## config.mk

```make
export PLATFORM = asap7
export DESIGN_NAME = mips_data_bridge_flat
export DESIGN_NICKNAME = d
export VERILOG_FILES = /design/src/rtl/mips_bus_pkg.sv /design/src/rtl/mips_data_bridge_if.sv /design/src/rtl/mips_data_bridge_timeout.sv /design/src/rtl/mips_data_bridge.sv /design/src/flat_wrapper.sv
export SDC_FILE = /design/constraint.sdc
export NUM_CORES = 1
export LEC_CHECK = 0
export ABC_CLOCK_PERIOD_IN_PS = 280
export BUFFER_PORTS_ARGS = -buffer_cell BUFx2_ASAP7_75t_R
export CORE_ASPECT_RATIO = 1.5
export CORE_UTILIZATION = 52
export CORNER = BC
export CTS_BUF_LIST = BUFx8_ASAP7_75t_R BUFx16f_ASAP7_75t_R
export DETAILED_ROUTE_END_ITERATION = 12
export PLACE_DENSITY = 0.82
export SLEW_MARGIN = 20
export SYNTH_ARGS = -nofsm -noshare
export SYNTH_HDL_FRONTEND = slang
export SYNTH_SLANG_ARGS = --single-unit
```

## constraint.sdc

```tcl
# times in ps, capacitances in fF
create_clock -name clk -period 280 [get_ports clk]
set_input_delay 14 -clock clk [delete_from_list [all_inputs] [get_ports clk]]
set_output_delay 14 -clock clk [all_outputs]
set_load 2 [all_outputs]
```

## src/rtl/mips_bus_pkg.sv

```systemverilog
// Shared types and constants for the CPU data-port to memory-bus bridge.
package mips_bus_pkg;

  typedef enum logic [2:0] {
    IDLE      = 3'd0,
    ISSUE     = 3'd1,
    WAIT_DATA = 3'd2,
    DONE      = 3'd3,
    ERROR     = 3'd4
  } bridge_state_t;

  localparam logic [1:0] WORD_ALIGN_MASK = 2'b11;

  function automatic logic is_word_aligned(input logic [31:0] addr);
    return (addr[1:0] & WORD_ALIGN_MASK) == 2'b00;
  endfunction

endpackage

```

## src/rtl/mips_data_bridge_if.sv

```systemverilog
// Pipelined memory-bus signal bundle between the bridge (master) and memory (slave).
interface mips_data_bridge_if;
  // Handshake: a command (bus_read or bus_write with address/data) is presented by
  // the master and held stable until a cycle where bus_waitrequest=0, which is the
  // cycle it is accepted. Read data arrives on any later or the same cycle, qualified
  // by bus_readdatavalid; the slave may not stall a response.
  logic [31:0] bus_address;
  logic        bus_read;
  logic        bus_write;
  logic [31:0] bus_writedata;
  logic        bus_waitrequest;
  logic        bus_readdatavalid;
  logic [31:0] bus_readdata;

  modport master (
    output bus_address, bus_read, bus_write, bus_writedata,
    input  bus_waitrequest, bus_readdatavalid, bus_readdata
  );

  modport slave (
    input  bus_address, bus_read, bus_write, bus_writedata,
    output bus_waitrequest, bus_readdatavalid, bus_readdata
  );
endinterface

```

## src/rtl/mips_data_bridge_timeout.sv

```systemverilog
// Cycle counter that flags an expired bus transaction after TIMEOUT_CYCLES cycles of run.
module bus_timeout_ctr #(
  parameter int TIMEOUT_CYCLES = 1024
) (
  input  logic clk,
  input  logic reset,
  input  logic run,
  input  logic clear,
  output logic expired
);

  localparam int CW = $clog2(TIMEOUT_CYCLES);
  localparam logic [CW-1:0] LAST = CW'(TIMEOUT_CYCLES - 1);

  logic [CW-1:0] count;

  always_ff @(posedge clk) begin
    if (reset || clear) begin
      count <= '0;
    end else if (run && count != LAST) begin
      count <= count + 1'b1;
    end
  end

  // Fires during the TIMEOUT_CYCLES-th running cycle so the FSM leaves at that edge.
  assign expired = run && (count == LAST);

endmodule

```

## src/rtl/mips_data_bridge.sv

```systemverilog
// Converts the CPU's combinational data access into a stalled, pipelined bus transaction
// with misalignment, illegal-access and timeout detection.
module mips_data_bridge
  import mips_bus_pkg::*;
#(
  parameter int TIMEOUT_CYCLES = 1024
) (
  input  logic                clk,
  input  logic                reset,
  input  logic [31:0]         cpu_address,
  input  logic                cpu_read,
  input  logic                cpu_write,
  input  logic [31:0]         cpu_writedata,
  output logic [31:0]         cpu_readdata,
  output logic                cpu_stall,
  mips_data_bridge_if.master  bus,
  output logic                bus_error,
  output logic [31:0]         stall_count,
  output bridge_state_t       dbg_state
);

  bridge_state_t state, state_d;

  logic        bus_read_q, bus_write_q;
  logic [31:0] bus_address_q, bus_writedata_q;
  logic [31:0] cpu_readdata_q;
  logic        bus_error_q;
  logic [31:0] stall_count_q;

  logic cpu_req;
  logic issue_cmd;
  logic capture;
  logic tmo_run, tmo_clear, tmo_expired;

  assign cpu_req   = cpu_read | cpu_write;
  assign tmo_run   = (state == ISSUE) || (state == WAIT_DATA);
  assign tmo_clear = (state == IDLE);

  bus_timeout_ctr #(.TIMEOUT_CYCLES(TIMEOUT_CYCLES)) u_timeout (
    .clk     (clk),
    .reset   (reset),
    .run     (tmo_run),
    .clear   (tmo_clear),
    .expired (tmo_expired)
  );

  always_comb begin
    state_d   = state;
    cpu_stall = 1'b1;
    issue_cmd = 1'b0;
    capture   = 1'b0;
    case (state)
      IDLE: begin
        cpu_stall = cpu_req;
        if (cpu_req) begin
          if ((cpu_read && cpu_write) || !is_word_aligned(cpu_address)) begin
            state_d = ERROR;
          end else begin
            state_d   = ISSUE;
            issue_cmd = 1'b1;
          end
        end
      end
      ISSUE: begin
        if (!bus.bus_waitrequest) begin
          if (bus_read_q) begin
            if (bus.bus_readdatavalid) begin
              capture = 1'b1;
              state_d = DONE;
            end else begin
              state_d = WAIT_DATA;
            end
          end else begin
            state_d = DONE;
          end
        end
        // Completion wins over a timeout landing in the same cycle.
        if (tmo_expired && state_d != DONE) begin
          state_d = ERROR;
        end
      end
      WAIT_DATA: begin
        if (bus.bus_readdatavalid) begin
          capture = 1'b1;
          state_d = DONE;
        end else if (tmo_expired) begin
          state_d = ERROR;
        end
      end
      DONE: begin
        cpu_stall = 1'b0;
        state_d   = IDLE;
      end
      ERROR: begin
        state_d = ERROR;
      end
      default: begin
        state_d = ERROR;
      end
    endcase
  end

  always_ff @(posedge clk) begin
    if (reset) begin
      state <= IDLE;
    end else begin
      state <= state_d;
    end
  end

  // Commands stay asserted only while the next state is ISSUE; any other exit drops them.
  always_ff @(posedge clk) begin
    if (reset) begin
      bus_read_q      <= 1'b0;
      bus_write_q     <= 1'b0;
      bus_address_q   <= '0;
      bus_writedata_q <= '0;
    end else begin
      if (state_d != ISSUE) begin
        bus_read_q  <= 1'b0;
        bus_write_q <= 1'b0;
      end else if (issue_cmd) begin
        bus_read_q  <= cpu_read;
        bus_write_q <= cpu_write;
      end
      if (issue_cmd) begin
        bus_address_q   <= {cpu_address[31:2], 2'b00};
        bus_writedata_q <= cpu_writedata;
      end
    end
  end

  always_ff @(posedge clk) begin
    if (reset) begin
      cpu_readdata_q <= '0;
      bus_error_q    <= 1'b0;
      stall_count_q  <= '0;
    end else begin
      if (capture) begin
        cpu_readdata_q <= bus.bus_readdata;
      end
      if (state_d == ERROR) begin
        bus_error_q <= 1'b1;
      end
      if (cpu_stall && stall_count_q != 32'hFFFF_FFFF) begin
        stall_count_q <= stall_count_q + 32'd1;
      end
    end
  end

  assign bus.bus_read      = bus_read_q;
  assign bus.bus_write     = bus_write_q;
  assign bus.bus_address   = bus_address_q;
  assign bus.bus_writedata = bus_writedata_q;
  assign cpu_readdata      = cpu_readdata_q;
  assign bus_error         = bus_error_q;
  assign stall_count       = stall_count_q;
  assign dbg_state         = state;

endmodule

```

## src/flat_wrapper.sv

```systemverilog
// flat-port wrapper written by rule: the top's interface ports become plain ports
module mips_data_bridge_flat import mips_bus_pkg::*;
#(
  parameter int TIMEOUT_CYCLES = 1024
)
  (clk, reset, cpu_address, cpu_read, cpu_write, cpu_writedata, cpu_readdata, cpu_stall, bus_error, stall_count, dbg_state, bus_bus_address, bus_bus_read, bus_bus_write, bus_bus_writedata, bus_bus_waitrequest, bus_bus_readdatavalid, bus_bus_readdata);
  mips_data_bridge_if bus_i ();
  input  logic clk;
  input  logic reset;
  input  logic [31:0] cpu_address;
  input  logic cpu_read;
  input  logic cpu_write;
  input  logic [31:0] cpu_writedata;
  output logic [31:0] cpu_readdata;
  output logic cpu_stall;
  output logic bus_error;
  output logic [31:0] stall_count;
  output bridge_state_t dbg_state;
  output wire logic [$bits(bus_i.bus_address)-1:0] bus_bus_address;
  output wire logic [$bits(bus_i.bus_read)-1:0] bus_bus_read;
  output wire logic [$bits(bus_i.bus_write)-1:0] bus_bus_write;
  output wire logic [$bits(bus_i.bus_writedata)-1:0] bus_bus_writedata;
  input wire logic [$bits(bus_i.bus_waitrequest)-1:0] bus_bus_waitrequest;
  input wire logic [$bits(bus_i.bus_readdatavalid)-1:0] bus_bus_readdatavalid;
  input wire logic [$bits(bus_i.bus_readdata)-1:0] bus_bus_readdata;
  assign bus_bus_address = bus_i.bus_address;
  assign bus_bus_read = bus_i.bus_read;
  assign bus_bus_write = bus_i.bus_write;
  assign bus_bus_writedata = bus_i.bus_writedata;
  assign bus_i.bus_waitrequest = bus_bus_waitrequest;
  assign bus_i.bus_readdatavalid = bus_bus_readdatavalid;
  assign bus_i.bus_readdata = bus_bus_readdata;
  mips_data_bridge #(.TIMEOUT_CYCLES(TIMEOUT_CYCLES)) u_core (.clk(clk), .reset(reset), .cpu_address(cpu_address), .cpu_read(cpu_read), .cpu_write(cpu_write), .cpu_writedata(cpu_writedata), .cpu_readdata(cpu_readdata), .cpu_stall(cpu_stall), .bus(bus_i), .bus_error(bus_error), .stall_count(stall_count), .dbg_state(dbg_state));
endmodule
```

=== After elaboration in Yosys (flattened, before gate mapping) ===
Index checks and enable logic that the tools add are counted.

* Register bits after elaboration: 142
* Latch bits: 0
* RAM bits: 0
* Bits in read-only memories: 0
* Output and inout bits: 135
* Logic and storage cells: 51
* Memories kept: 0

* $add $sub $neg: 2
* $mul: 0
* Divide/modulo/power cells: 0
* Magnitude comparators: 0
* Equal/unequal tests: 9
* Shift-type cells: 0
* Muxes and demuxes: 18
* Bitwise operators: 1
* Reduce and logical (&&, ||, !) cells: 12

{| class="wikitable"
|+ Operators by type and width
! cell !! count
|-
| adder 32 x 1 -> 32 bit (second input constant) || 1
|-
| != test 32 bit (second input constant) || 1
|-
| two-way mux 3 bit || 7
|-
| one-hot mux 3 bit (4 select lines) || 1
|-
| adder 10 x 1 -> 10 bit (second input constant) || 1
|-
| == test 10 bit (second input constant) || 1
|-
| != test 10 bit (second input constant) || 1
|-
| two-way mux 1 bit || 8
|-
| == test 3 x 2 -> 1 bit (second input constant) || 2
|-
| logical AND 1 bit || 5
|-
| one-hot mux 1 bit (2 select lines) || 2
|-
| == test 3 x 1 -> 1 bit (second input constant) || 1
|-
| == test 3 bit (second input constant) || 1
|-
| zero test 3 bit || 1
|-
| logical OR 1 bit || 3
|-
| != test 3 x 1 -> 1 bit (second input constant) || 1
|-
| != test 3 x 2 -> 1 bit (second input constant) || 1
|-
| zero test 2 bit || 1
|-
| OR reduction 2 bit || 1
|-
| zero test 1 bit || 1
|-
| OR 1 bit || 1
|}

=== Longest topological paths before layout ===
Gate-level depths: netlist of the first run.

* Depth after elaboration: 10
* Gate-level depth with buffers: 8
* Depth with buffers taken out: 5

=== Modules after synthesis ===
A second synthesis of the first run with hierarchy kept.

* Cells, all modules: 711
* Area, all modules: 90.250 sq um

{| class="wikitable"
|+ Modules (own cells, without submodules)
! module !! times used !! cells an instance !! area an instance (sq um)
|-
| mips_data_bridge || 1 || 654 || 82.946
|-
| bus_timeout_ctr || 1 || 57 || 7.305
|}

=== Worst setup path after synthesis of the first run ===
OpenSTA, ideal clock, no wires.

* Path type: reg2reg
* From: register u_core.stall_count_q[23] (netlist: u_core.stall_count[23])
* To: register u_core.stall_count_q[1] (netlist: u_core.stall_count[1])
* Setup time: 15.0 ps
* Arrival time: 207.8 ps
* Slack: 57.2 ps
* Cell stages (with the launch flop): 7
* Path buffers: 1
* Period minus slack after synthesis: 222.8 ps
* Cell sequence: DFFHQNx1 > OR5x1 > OR5x1 > BUFx6f > OA221x2 > XNOR2x2 > AND2x2

* Cells in the longest elaborated chain, start to end: 2

{| class="wikitable"
|+ RTL lines
! element !! RTL line !! RTL
|-
| start, declared || mips_data_bridge.sv:28 || <nowiki>logic [31:0] stall_count_q;</nowiki>
|-
| start signal, assigned || mips_data_bridge.sv:146 || <nowiki>stall_count_q <= stall_count_q + 32'd1;</nowiki>
|-
| != test 32 bit || mips_data_bridge.sv:145 || <nowiki>if (cpu_stall && stall_count_q != 32'hFFFF_FFFF) begin</nowiki>
|-
| logical AND 1 bit || mips_data_bridge.sv:145 ||
|}

No other way between the ends.
A chain may end at the register's enable or synchronous reset.

=== Worst setup path after layout of the first run ===
* From: register u_core.stall_count_q[23] (netlist: u_core.stall_count[23])
* To: register u_core.stall_count_q[22] (netlist: u_core.stall_count[22])

The elaborated chain is that of the path after synthesis.

==> metrics.md, run 1 <==
| Metric | Value |
|---|---|
| Design area | 142 um^2 |
| Chip Width | 12.9 um |
| Final Max Slew Viols | 0 |
| Least-Margin Pin Slew | 139 ps |
| Async S/R FF share, synth | 0 |
| Yosys top cell area share | 0.443 |
| GRT Total Usage | 0.148 |
| Via count | 9756 |
| Most common cell in the netlist | DFFHQNx1 |
| Area Overhead vs Synth | 51.7% |
| First-pass GRT wire length | 4.51 mm |
| Cell variety after synth | 37 |
| Top cell family by delay on the critical path | simple AND/OR/NAND/NOR gates |
| Skew final | 5.44 ps |
| PD cells | 16200 mW/mm^2 |
| Syn_area_per_cell | 0.128 um^2 |
| TritonCTS Buffers | 17 |
| Post-DR vias/cell | 7.13 |
| CTS tree | done |
| Run status | complete, no violations |
| Share of cells above drive strength 1 | 0.582 |
| Slowest cell delay on critical path | 49 ps |
| Synthesized flop and latch total | 142 |
| Final setup vio count | 0 |
| Synth top area cells | DFFHQNx1 (44%), OA211x2 (13%), NAND2x1 (6.6%), INVx1 (6.5%), OR3x1 (5.5%) |
| DR pass1 iterations | 4 |
| RePlAce Congestion | 0.569 |
| TNS Setup | 0 ps |
| PostCTS Resize Cnt | 0 |
| Gr ovfl total | 0 |
| Pre-CTS setup slack | 39.7 ps |
| Ys Warns | 1 |
| Worst VDD drop | 8.68 mV |
| Clk Latency, worst-skew pair | 60 ps |
| CTS max path bufs | 2 |
| Final Hold Viols | 0 |
| Critical path arrival | 288 ps |
| Nets@finish | 1338 |
| Most used cell, CP | OR5x1 |
| IO buf count | 234 |
| Synth Flop Type | DFFHQNx1 |
| WL final | 3.38 mm |
| Kind of critical path | reg2reg |
| CP Capture Type | flip-flop |
| Synthesized instance count | 730 |
| CP Launch Type | flip-flop |
| # diodes | 0 |
| CTS Sinks | 142 |
| Unrepaired setup endpoints after global routing | no |
| Vias in the first global route | 8758 |
| Core box area | 177 um^2 |
| # DRC | 0 |
| Leakage | 93.8 nW |
| Drt first-iter violations | 225 |
| Clock transition at path regs | 11 ps |
| ANT nets after route | 0 |
| Die ar. | 238 um^2 |
| Seq/Total Area, Yosys | 0.443 |
| CP Buf/Inv Count | 1 |
| DP HPWL | 1.58 mm |
| Max Clk Rate | 4080 MHz |
| Post-synth top cells | DFFHQNx1 (142), INVx1 (138), OA211x2 (102) |
| WL/cell | 2.47 um |
| Critical Path Fanout Max | 7 |
| Period utilisation layout | 0.874 |
| Root buffer cell | BUFx8 |
| Slowest-stage cell, CP | DFFHQNx1 |
| DIE HEIGHT | 18.4 um |
| Max Cap Viol | 0 |
| Worst-path cell chain | OR5x1, OR5x1, BUFx3, OR2x2, AND3x1, AOI211x1 |
| Slew headroom | 0.566 |
| Placement Cell Area | 112 um^2 |
| Final Critical Period | 245 ps |
| Worst Hold Class | in2reg |
| H-tree depth | 4 |
| Core Util, Final | 0.802 |
| Required @ worst endpoint | 323 ps |
| Initial Util | 0.528 |
| Rows | 60 |
| Setup ws final | 35.2 ps |
| Mapped cell area | 93.4 um^2 |
| Cell taking the most area after synthesis | DFFHQNx1 |
| Largest net degree at the start of global routing | 95 |
| # IOs | 237 |
[state kept, by name, summed over array words and instances (netlist names)]
register                  flops
u_core.stall_count           32
u_core.bus.bus_read           1
u_core.dbg_state              3
u_core.u_timeout.count       10
u_core.bus.bus_writedata     32
u_core.bus.bus_write          1
u_core.cpu_readdata          32
u_core.bus.bus_address       30
u_core.bus_error              1
[placed cells by master, fill, tap and decap left out, drive strengths merged, types with 2 or more instances in the layout]
master,count
BUF,552
AOI211,7
OA211,102
AO31,3
AO21,13
AND4,5
DFFHQN,142
TIELO,2
OR3,59
AND5,3
XNOR2,3
OA31,3
OR5,8
AND2,11
NAND2,70
NOR3,5
CKINVDC,9
OR4,14
OA21,15
AND3,20
AOI21,9
NOR2,16
XOR2,3
OAI21,11
OR2,12
INV,145
[tightest hold or removal path, stage by stage]
cell     delay, ps
BUFx2           11
BUFx2           13
BUFx2           12
OA211x2         21
[per-layer routing]
| layer | share of wire | global-route usage | routed length (um) | vias up |
|---|---|---|---|---|
| M6 | 0 | 0 | 0 | 0 |
| M3 | 0.50 | 0.307 | 1700 | 1141 |
| M7 | 0 | 0 | 0 | - |
| M5 | 0.070 | 0.0682 | 237 | 0 |
| M1 | - | - | - | 3472 |
| M2 | 0.27 | 0.277 | 902 | 4924 |
| M4 | 0.16 | 0.0740 | 540 | 219 |
[logic make-up (layout without fill, tap and decap cells)]
group                    after synthesis  after routing  share of synthesized area
AO/OA/AOI/OAI                        169            169                      0.220
buffers and inverters                188            706                      0.104
other                                  1              2                   0.000468
flip-flops                           142            142                      0.443
XOR/XNOR                               6              6                     0.0103
adder cells (fa/ha/maj)                1              1                    0.00141
AND/OR/NAND/NOR                      223            223                      0.220
[power breakdown]
part           switching [mW]  leakage, nW  total, mW  internal (mW)
clock network           0.469         7.03       1.07          0.599
registers              0.0292         23.3      0.852          0.823
logic                   0.170         63.5      0.372          0.202
total                   0.668         93.8       2.29           1.62
[what timing repair did]
action	CTS	global route
endpoints found under the hold margin	108	33
hold buffers	219	67
setup buffers	0	0
setup endpoints to repair	0	0
[layout make-up]
cell class                      instances  area [um^2]
Multi-Input combinational cell        399         42.2
Sequential cell                       142         41.4
Timing Repair Buffer                  535         39.5
Fill cell                             579         35.0
Inverter                              139         6.11
Clock buffer                           17         5.31
Clock inverter                         15         3.65
Tap cell                              120         3.50
Tie cell                                2       0.0875
[path summary, 6_finish.rpt]
check                    startpoint                 endpoint  slack (ps)  cells after the start
max          u_core.stall_count[23]   u_core.stall_count[22]          35                      6
min            bus_bus_readdata[14]  u_core.cpu_readdata[14]           2                      4
max reg2reg  u_core.stall_count[23]   u_core.stall_count[22]          35                      6
min reg2reg        u_core.bus_error         u_core.bus_error          37                      1
[per-stage QoR]
stage | cells | power, mW | hold WS [ps]
final | 1369 | 2.29 | 2.16
after global routing | 1369 | 2.32 | -0.0718
after CTS | 1302 | 2.23 | -25.2
after detailed placement | 1051 | 1.13 | 36.5
after global placement | 1051 | 1.13 | 36.3
after floorplan | 731 | 1.05 | 25.1
Power figures use the tool's default switching activity.
==> inputs of run 2 (changes only) <==
--- a/config.mk
+++ b/config.mk
@@ -12,7 +12,7 @@
 export CORNER = BC
 export CTS_BUF_LIST = BUFx8_ASAP7_75t_R BUFx16f_ASAP7_75t_R
 export DETAILED_ROUTE_END_ITERATION = 12
-export PLACE_DENSITY = 0.82
+export PLACE_DENSITY = 0.92
 export SLEW_MARGIN = 20
 export SYNTH_ARGS = -nofsm -noshare
 export SYNTH_HDL_FRONTEND = slang
==> run 2 against run 1 <==
Critical path depth is the same. Register-to-register slack worse by 8 ps. Global-route usage shrank 0.26 points. Clock power is essentially flat. Final cell count fell by 0.22%. Worst hold slack lost 0.86 ps. First-iteration DRC count rose by 14%. Design area down 0.48%. Fmax is 3.3% lower. Critical path type unchanged.
==> metrics.md, run 2 (same netlist as run 1, synthesis figures left out) <==
| Metric | Value |
|---|---|
| Run status | complete, no violations (unchanged) |
| WL final | 3.15 mm (was 3.38 mm) |
| Worst VDD drop | 14.5 mV (was 8.68 mV) |
| Share of cells above drive strength 1 | 0.581 (was 0.582) |
| Largest net degree at the start of global routing | 53 (was 95) |
| First-pass GRT wire length | 4.43 mm (was 4.51 mm) |
| Worst Hold Class | in2reg (unchanged) |
| Clock transition at path regs | 10 ps (was 11 ps) |
| Worst Setup SP | u_core.dbg_state[1] (was u_core.stall_count[23]) |
| Reg power frac | 0.373 (was 0.372) |
| # DRC | 0 (unchanged) |
| TritonCTS Buffers | 17 (unchanged) |
| Skew final | 6.84 ps (was 5.44 ps) |
| Die ar. | 238 um^2 (unchanged) |
| CTS Sinks | 142 (unchanged) |
| Core box area | 177 um^2 (unchanged) |
| Drt first-iter violations | 256 (was 225) |
| CTS tree | done (unchanged) |
| Final Critical Period | 253 ps (was 245 ps) |
| Initial Util | 0.528 (unchanged) |
| Worst path depth | 6 (unchanged) |
| RePlAce Congestion | 0.580 (was 0.569) |
| Area Overhead vs Synth | 51.0% (was 51.7%) |
| Total internal power | 1.67 mW (was 1.62 mW) |
| Combinational Power Share | 0.160 (was 0.162) |
| GRT Total Usage | 0.145 (was 0.148) |
| CTS max path bufs | 2 (unchanged) |
| Required @ worst endpoint | 329 ps (was 323 ps) |
| Unrepaired setup endpoints after global routing | no (unchanged) |
| Rows | 60 (unchanged) |
| Final setup vio count | 0 (unchanged) |
| Switching Fraction | 0.270 (was 0.291) |
| Slowest-stage cell, CP | DFFHQNx1 (unchanged) |
| IO buf count | 234 (unchanged) |
| Least-Margin Pin Slew | 110 ps (was 139 ps) |
| Post-DR vias/cell | 6.90 (was 7.13) |
| CP Capture Type | flip-flop (unchanged) |
| DP HPWL | 1.63 mm (was 1.58 mm) |
| CP Launch Type | flip-flop (unchanged) |
| Commonest cells after routing, fill and taps aside | BUFx2 (517), DFFHQNx1 (142), INVx1 (137), OA211x2 (102), NAND2x1 (70) (was BUFx2 (520), DFFHQNx1 (142), INVx1 (137), OA211x2 (102), NAND2x1 (70)) |
| Top cell family by delay on the critical path | buffers and inverters (was simple AND/OR/NAND/NOR gates) |
| Max Clk Rate | 3950 MHz (was 4080 MHz) |
| DIE HEIGHT | 18.4 um (unchanged) |
| ANT nets after route | 0 (unchanged) |
| # IOs | 237 (unchanged) |
| Final Max Slew Viols | 0 (unchanged) |
| FF-to-FF End | u_core.bus.bus_writedata[9] (was u_core.stall_count[22]) |
| WL/cell | 2.30 um (was 2.47 um) |
| Clk Latency, worst-skew pair | 61 ps (was 60 ps) |
| DR pass1 iterations | 4 (unchanged) |
| H-tree depth | 4 (unchanged) |
| Max Cap Viol | 0 (unchanged) |
| Crit path capture | u_core.bus.bus_writedata[9] (was u_core.stall_count[22]) |
| CP Buf/Inv Count | 3 (was 1) |
| Period utilisation layout | 0.904 (was 0.874) |
| Root buffer cell | BUFx8 (unchanged) |
| TNS Setup | 0 ps (unchanged) |
| Cell count of the worst reg-to-reg path | 6 (unchanged) |
| Critical Path Fanout Max | 37 (was 7) |
| Via count | 9428 (was 9756) |
| Reg-to-Reg Start | u_core.dbg_state[1] (was u_core.stall_count[23]) |
| Worst-path cell chain | INVx1, OR4x2, BUFx3, NAND2x1, OA211x2, BUFx2 (was OR5x1, OR5x1, BUFx3, OR2x2, AND3x1, AOI211x1) |
| Most common cell after layout, fill and taps aside | BUFx2 (unchanged) |
| PD cells | 16200 mW/mm^2 (about the same) |
| PostCTS Resize Cnt | 0 (unchanged) |
| Slowest cell delay on critical path | 54 ps (was 49 ps) |
| Kind of critical path | reg2reg (unchanged) |
| Nets@finish | 1335 (was 1338) |
| Leakage | 93.5 nW (was 93.8 nW) |
| Vias in the first global route | 8510 (was 8758) |
| Critical path arrival | 302 ps (was 288 ps) |
| Minimum setup slack among reg-to-reg paths | 27 ps (was 35 ps) |
| Slew headroom | 0.657 (was 0.566) |
| Design area | 141 um^2 (was 142 um^2) |
| Placement Cell Area | 112 um^2 (about the same) |
| Clock power share | 0.468 (was 0.466) |
| # diodes | 0 (unchanged) |
| Final Hold Viols | 0 (unchanged) |
| Gr ovfl total | 0 (unchanged) |
| Chip Width | 12.9 um (unchanged) |
| Net switching power | 0.619 mW (was 0.668 mW) |
[run 2: power groups by stage]
stage | sequential [mW] | clock [mW] | combinational [mW]
final | 0.853 | 1.07 | 0.366
after global routing | 0.853 | 1.09 | 0.375
after CTS | 0.850 | 1.07 | 0.328
after detailed placement | 0.872 | 0 | 0.259
after global placement | 0.871 | 0 | 0.257
after floorplan | 0.868 | 0 | 0.179
[run 2: worst min-delay path by stage]
stage                                     from  cells after the start  slack [ps]                          end
final                                    reset                      4           1        u_core.stall_count[8]
after floorplan                cpu_address[10]                      1          25   u_core.bus.bus_address[10]
after global placement        cpu_writedata[1]                      2          36  u_core.bus.bus_writedata[1]
after detailed placement  bus_bus_readdata[30]                      2          36      u_core.cpu_readdata[30]
after global routing           cpu_address[25]                      4        0.09   u_core.bus.bus_address[25]
after CTS                 bus_bus_readdata[10]                      2         -26      u_core.cpu_readdata[10]
[run 2: what timing repair did]
action	in CTS	in global routing
setup buffers	0	0
hold buffers	219	64
endpoints found under the hold margin	109	32
[run 2: layout make-up]
type	instances	area, um^2
multi-input combinational	399	42.2
inverter	139	6.11
clock inverter	13	2.65
tap	120	3.50
tie	2	0.0875
clock buffer	19	5.95
sequential	142	41.4
timing repair buffer	532	39.1
fill	578	35.7
[run 2: stage by stage]
stage	utilization	power (mW)	cells	setup slack, ps	hold slack, ps
floorplan	-	1.05	731	57.2	25.1
global route	0.798	2.32	1366	23.7	0.0911
detailed placement	0.633	1.13	1051	30.6	36.5
global placement	0.633	1.13	1051	32.2	36.4
finish	0.798	2.29	1366	26.9	1.30
CTS	0.772	2.25	1302	33.0	-26.4
[run 2: metal layers]
metal | vias up | GRT usage | wire length [um]
M1 | 3466 | - | -
M2 | 4796 | 0.278 | 888
M3 | 977 | 0.313 | 1610
M4 | 187 | 0.0654 | 456
M5 | 2 | 0.0528 | 187
M6 | 0 | 0 | 0
M7 | - | 0 | 0
[run 2: worst min-delay path: cells and delay by family]
family	cells	cell delay, ps
AO/OA/AOI/OAI	1	9
buffers and inverters	3	46
==> inputs of run 3 (changes only) <==
--- a/config.mk
+++ b/config.mk
@@ -7,12 +7,16 @@
 export LEC_CHECK = 0
 export ABC_CLOCK_PERIOD_IN_PS = 280
 export BUFFER_PORTS_ARGS = -buffer_cell BUFx2_ASAP7_75t_R
+export CELL_PAD_IN_SITES_DETAIL_PLACEMENT = 0
+export CELL_PAD_IN_SITES_GLOBAL_PLACEMENT = 1
 export CORE_ASPECT_RATIO = 1.5
-export CORE_UTILIZATION = 52
+export CORE_UTILIZATION = 40
 export CORNER = BC
 export CTS_BUF_LIST = BUFx8_ASAP7_75t_R BUFx16f_ASAP7_75t_R
 export DETAILED_ROUTE_END_ITERATION = 12
+export HOLD_SLACK_MARGIN = 12.0
 export PLACE_DENSITY = 0.92
+export REMOVE_ABC_BUFFERS = 1
 export SLEW_MARGIN = 20
 export SYNTH_ARGS = -nofsm -noshare
 export SYNTH_HDL_FRONTEND = slang
==> run 3 against run 2 <==
Sequential share of layout area decreased by 1.4 points. Global-route usage is 4.8 points lower. Register-to-register slack gained 7 ps. Sequential cell count unchanged. First-iteration DRC count is 15% lower. Utilization fell by 16 points. Clock-buffer cell count increased by 3. Worst setup slack improved by 7.0 ps. Clock power is essentially flat. Fmax up 2.9%.
==> metrics.md, run 3 (same netlist as run 1, synthesis figures left out) <==
| Metric | Value |
|---|---|
| Min Hold Slack | 12.9 ps (was 1.30 ps) |
| Initial Util | 0.404 (was 0.528) |
| First-pass GRT wire length | 3.84 mm (was 4.43 mm) |
| CP Buf/Inv Count | 0 (was 3) |
| Share of cells above drive strength 1 | 0.612 (was 0.581) |
| Final setup vio count | 0 (unchanged) |
| Drt first-iter violations | 217 (was 256) |
| Design area | 148 um^2 (was 141 um^2) |
| Non-Filler Instances | 1485 (was 1366) |
| DIE HEIGHT | 20.7 um (was 18.4 um) |
| Clk Latency, worst-skew pair | 60 ps (was 61 ps) |
| Placed Instances | 1068 (was 1051) |
| IO buf count | 234 (unchanged) |
| Hold Path Origin | cpu_address[1] (was reset) |
| Worst-path cell chain | OR5x1, OR5x1, NOR2x1, OR5x1, OA211x2 (was INVx1, OR4x2, BUFx3, NAND2x1, OA211x2, BUFx2) |
| Slowest-stage cell, CP | DFFHQNx1 (unchanged) |
| CTS max path bufs | 2 (unchanged) |
| CTS Sinks | 142 (unchanged) |
| CP Launch Type | flip-flop (unchanged) |
| # diodes | 0 (unchanged) |
| TNS Setup | 0 ps (unchanged) |
| Critical Path Fanout Max | 14 (was 37) |
| Setup ws final | 33.9 ps (was 26.9 ps) |
| Worst Hold Class | in2reg (unchanged) |
| Max Cap Viol | 0 (unchanged) |
| Critical path arrival | 293 ps (was 302 ps) |
| Worst Setup SP | u_core.stall_count[23] (was u_core.dbg_state[1]) |
| Run status | complete, no violations (unchanged) |
| DR pass1 iterations | 4 (unchanged) |
| Kind of critical path | reg2reg (unchanged) |
| WL/cell | 1.92 um (was 2.30 um) |
| Period utilisation layout | 0.879 (was 0.904) |
| Largest net degree at the start of global routing | 60 (was 53) |
| Post-DR vias/cell | 6.28 (was 6.90) |
| Area Overhead vs Synth | 58.4% (was 51.0%) |
| Vias in the first global route | 8204 (was 8510) |
| Final Max Slew Viols | 0 (unchanged) |
| FF-to-FF End | u_core.stall_count[21] (was u_core.bus.bus_writedata[9]) |
| Die ar. | 300 um^2 (was 238 um^2) |
| Least-Margin Pin Slew | 111 ps (was 110 ps) |
| RePlAce Congestion | 0.561 (was 0.580) |
| Reg-to-Reg Start | u_core.stall_count[23] (was u_core.dbg_state[1]) |
| Nets@finish | 1437 (was 1335) |
| Placement Cell Area | 112 um^2 (about the same) |
| Clock transition at path regs | 10 ps (about the same) |
| DP HPWL | 1.61 mm (was 1.63 mm) |
| Gr ovfl total | 0 (unchanged) |
| Slowest cell delay on critical path | 49 ps (was 54 ps) |
| CTS tree | done (unchanged) |
| Via count | 9320 (was 9428) |
| Leakage | 98.4 nW (was 93.5 nW) |
| PD cells | 15800 mW/mm^2 (was 16200 mW/mm^2) |
| Chip Width | 14.5 um (was 12.9 um) |
| Top cell family by delay on the critical path | simple AND/OR/NAND/NOR gates (was buffers and inverters) |
| Final Critical Period | 246 ps (was 253 ps) |
| Skew final | 5.68 ps (was 6.84 ps) |
| CP Capture Type | flip-flop (unchanged) |
| Hold endpoint | u_core.dbg_state[0] (was u_core.stall_count[8]) |
| # IOs | 237 (unchanged) |
| H-tree depth | 4 (unchanged) |
| Final Hold Viols | 0 (unchanged) |
| ANT nets after route | 0 (unchanged) |
| WL final | 2.84 mm (was 3.15 mm) |
| Minimum setup slack among reg-to-reg paths | 34 ps (was 27 ps) |
| Root buffer cell | BUFx8 (unchanged) |
| Worst VDD drop | 6.46 mV (was 14.5 mV) |
| Slew headroom | 0.654 (was 0.657) |
| Max Clk Rate | 4060 MHz (was 3950 MHz) |
| Commonest cells after routing, fill and taps aside | BUFx2 (620), DFFHQNx1 (142), INVx1 (137), OA211x2 (102), NAND2x1 (70) (was BUFx2 (517), DFFHQNx1 (142), INVx1 (137), OA211x2 (102), NAND2x1 (70)) |
| Most used cell, CP | OR5x1 |
| Final-layout fill cell count | 1017 (was 578) |
| Unrepaired setup endpoints after global routing | no (unchanged) |
| Rows | 69 (was 60) |
| Most common cell after layout, fill and taps aside | BUFx2 (unchanged) |
| # DRC | 0 (unchanged) |
| Required @ worst endpoint | 327 ps (was 329 ps) |
| GRT Total Usage | 0.0978 (was 0.145) |
| Cell count of the worst reg-to-reg path | 5 (was 6) |
| Pre-CTS setup slack | 33.6 ps (was 30.6 ps) |
| Cells on Worst Hold Path | 5 (was 4) |
| Core box area | 231 um^2 (was 177 um^2) |
| TritonCTS Buffers | 17 (unchanged) |
==> run 3: how the worst max path moves through the flow <==
| stage | to | cells after the start |
|---|---|---|
| 2_1_floorplan | u_core.bus.bus_write | 4 |
| 3_3_place_gp | u_core.stall_count[21] | 5 |
| 3_5_place_dp | u_core.stall_count[21] | 5 |
| 4_1_cts | u_core.stall_count[21] | 5 |
| 5_1_grt | u_core.bus.bus_writedata[9] | 6 |
| 6_report | u_core.stall_count[21] | 5 |
==> run 3: stage by stage <==
stage / util / power (mW)
finish: 0.639 / 2.33
global route: 0.639 / 2.37
CTS: 0.588 / 2.27
detailed placement: 0.485 / 1.13
global placement: 0.485 / 1.13
floorplan: - / 1.06
==> run 3: power by group <==
part / switching [mW] / internal (mW)
Combinational: 0.166 / 0.224
Clock: 0.383 / 0.708
Sequential: 0.0262 / 0.825
Total: 0.575 / 1.76
==> run 3: layer usage <==
metal / GRT usage / part of all wire / wire (um)
M2: 0.182 / 0.31 / 877
M3: 0.211 / 0.55 / 1550
M4: 0.0406 / 0.094 / 268
M5: 0.0424 / 0.052 / 147
M6: 0 / 0 / 0
M7: 0 / 0 / 0
==> run 3: worst reg2reg max path, delay by kind of cell, from the launching register on <==
kind            cells  stage delay (ps)
simple gates        4              165
flops               1               49
compound gates      1               21
==> run 3: layout make-up <==
cell class	count	area (um^2)	share of cell area
tie	2	0.0875	0.000591
timing repair buffer	634	46.6	0.315
clock buffer	22	6.77	0.0457
tap	138	4.02	0.0272
multi-input combinational	399	42.2	0.285
inverter	139	6.11	0.0413
sequential	142	41.4	0.280
clock inverter	9	0.773	0.00522
==> run 3: timing repair <==
| item | 4_1_cts | 5_1_grt |
|---|---|---|
| setup buffers | 0 | 0 |
| resized for setup | 0 | 0 |
| hold buffers | 222 | 164 |
| hold endpoints to repair | 119 | 114 |
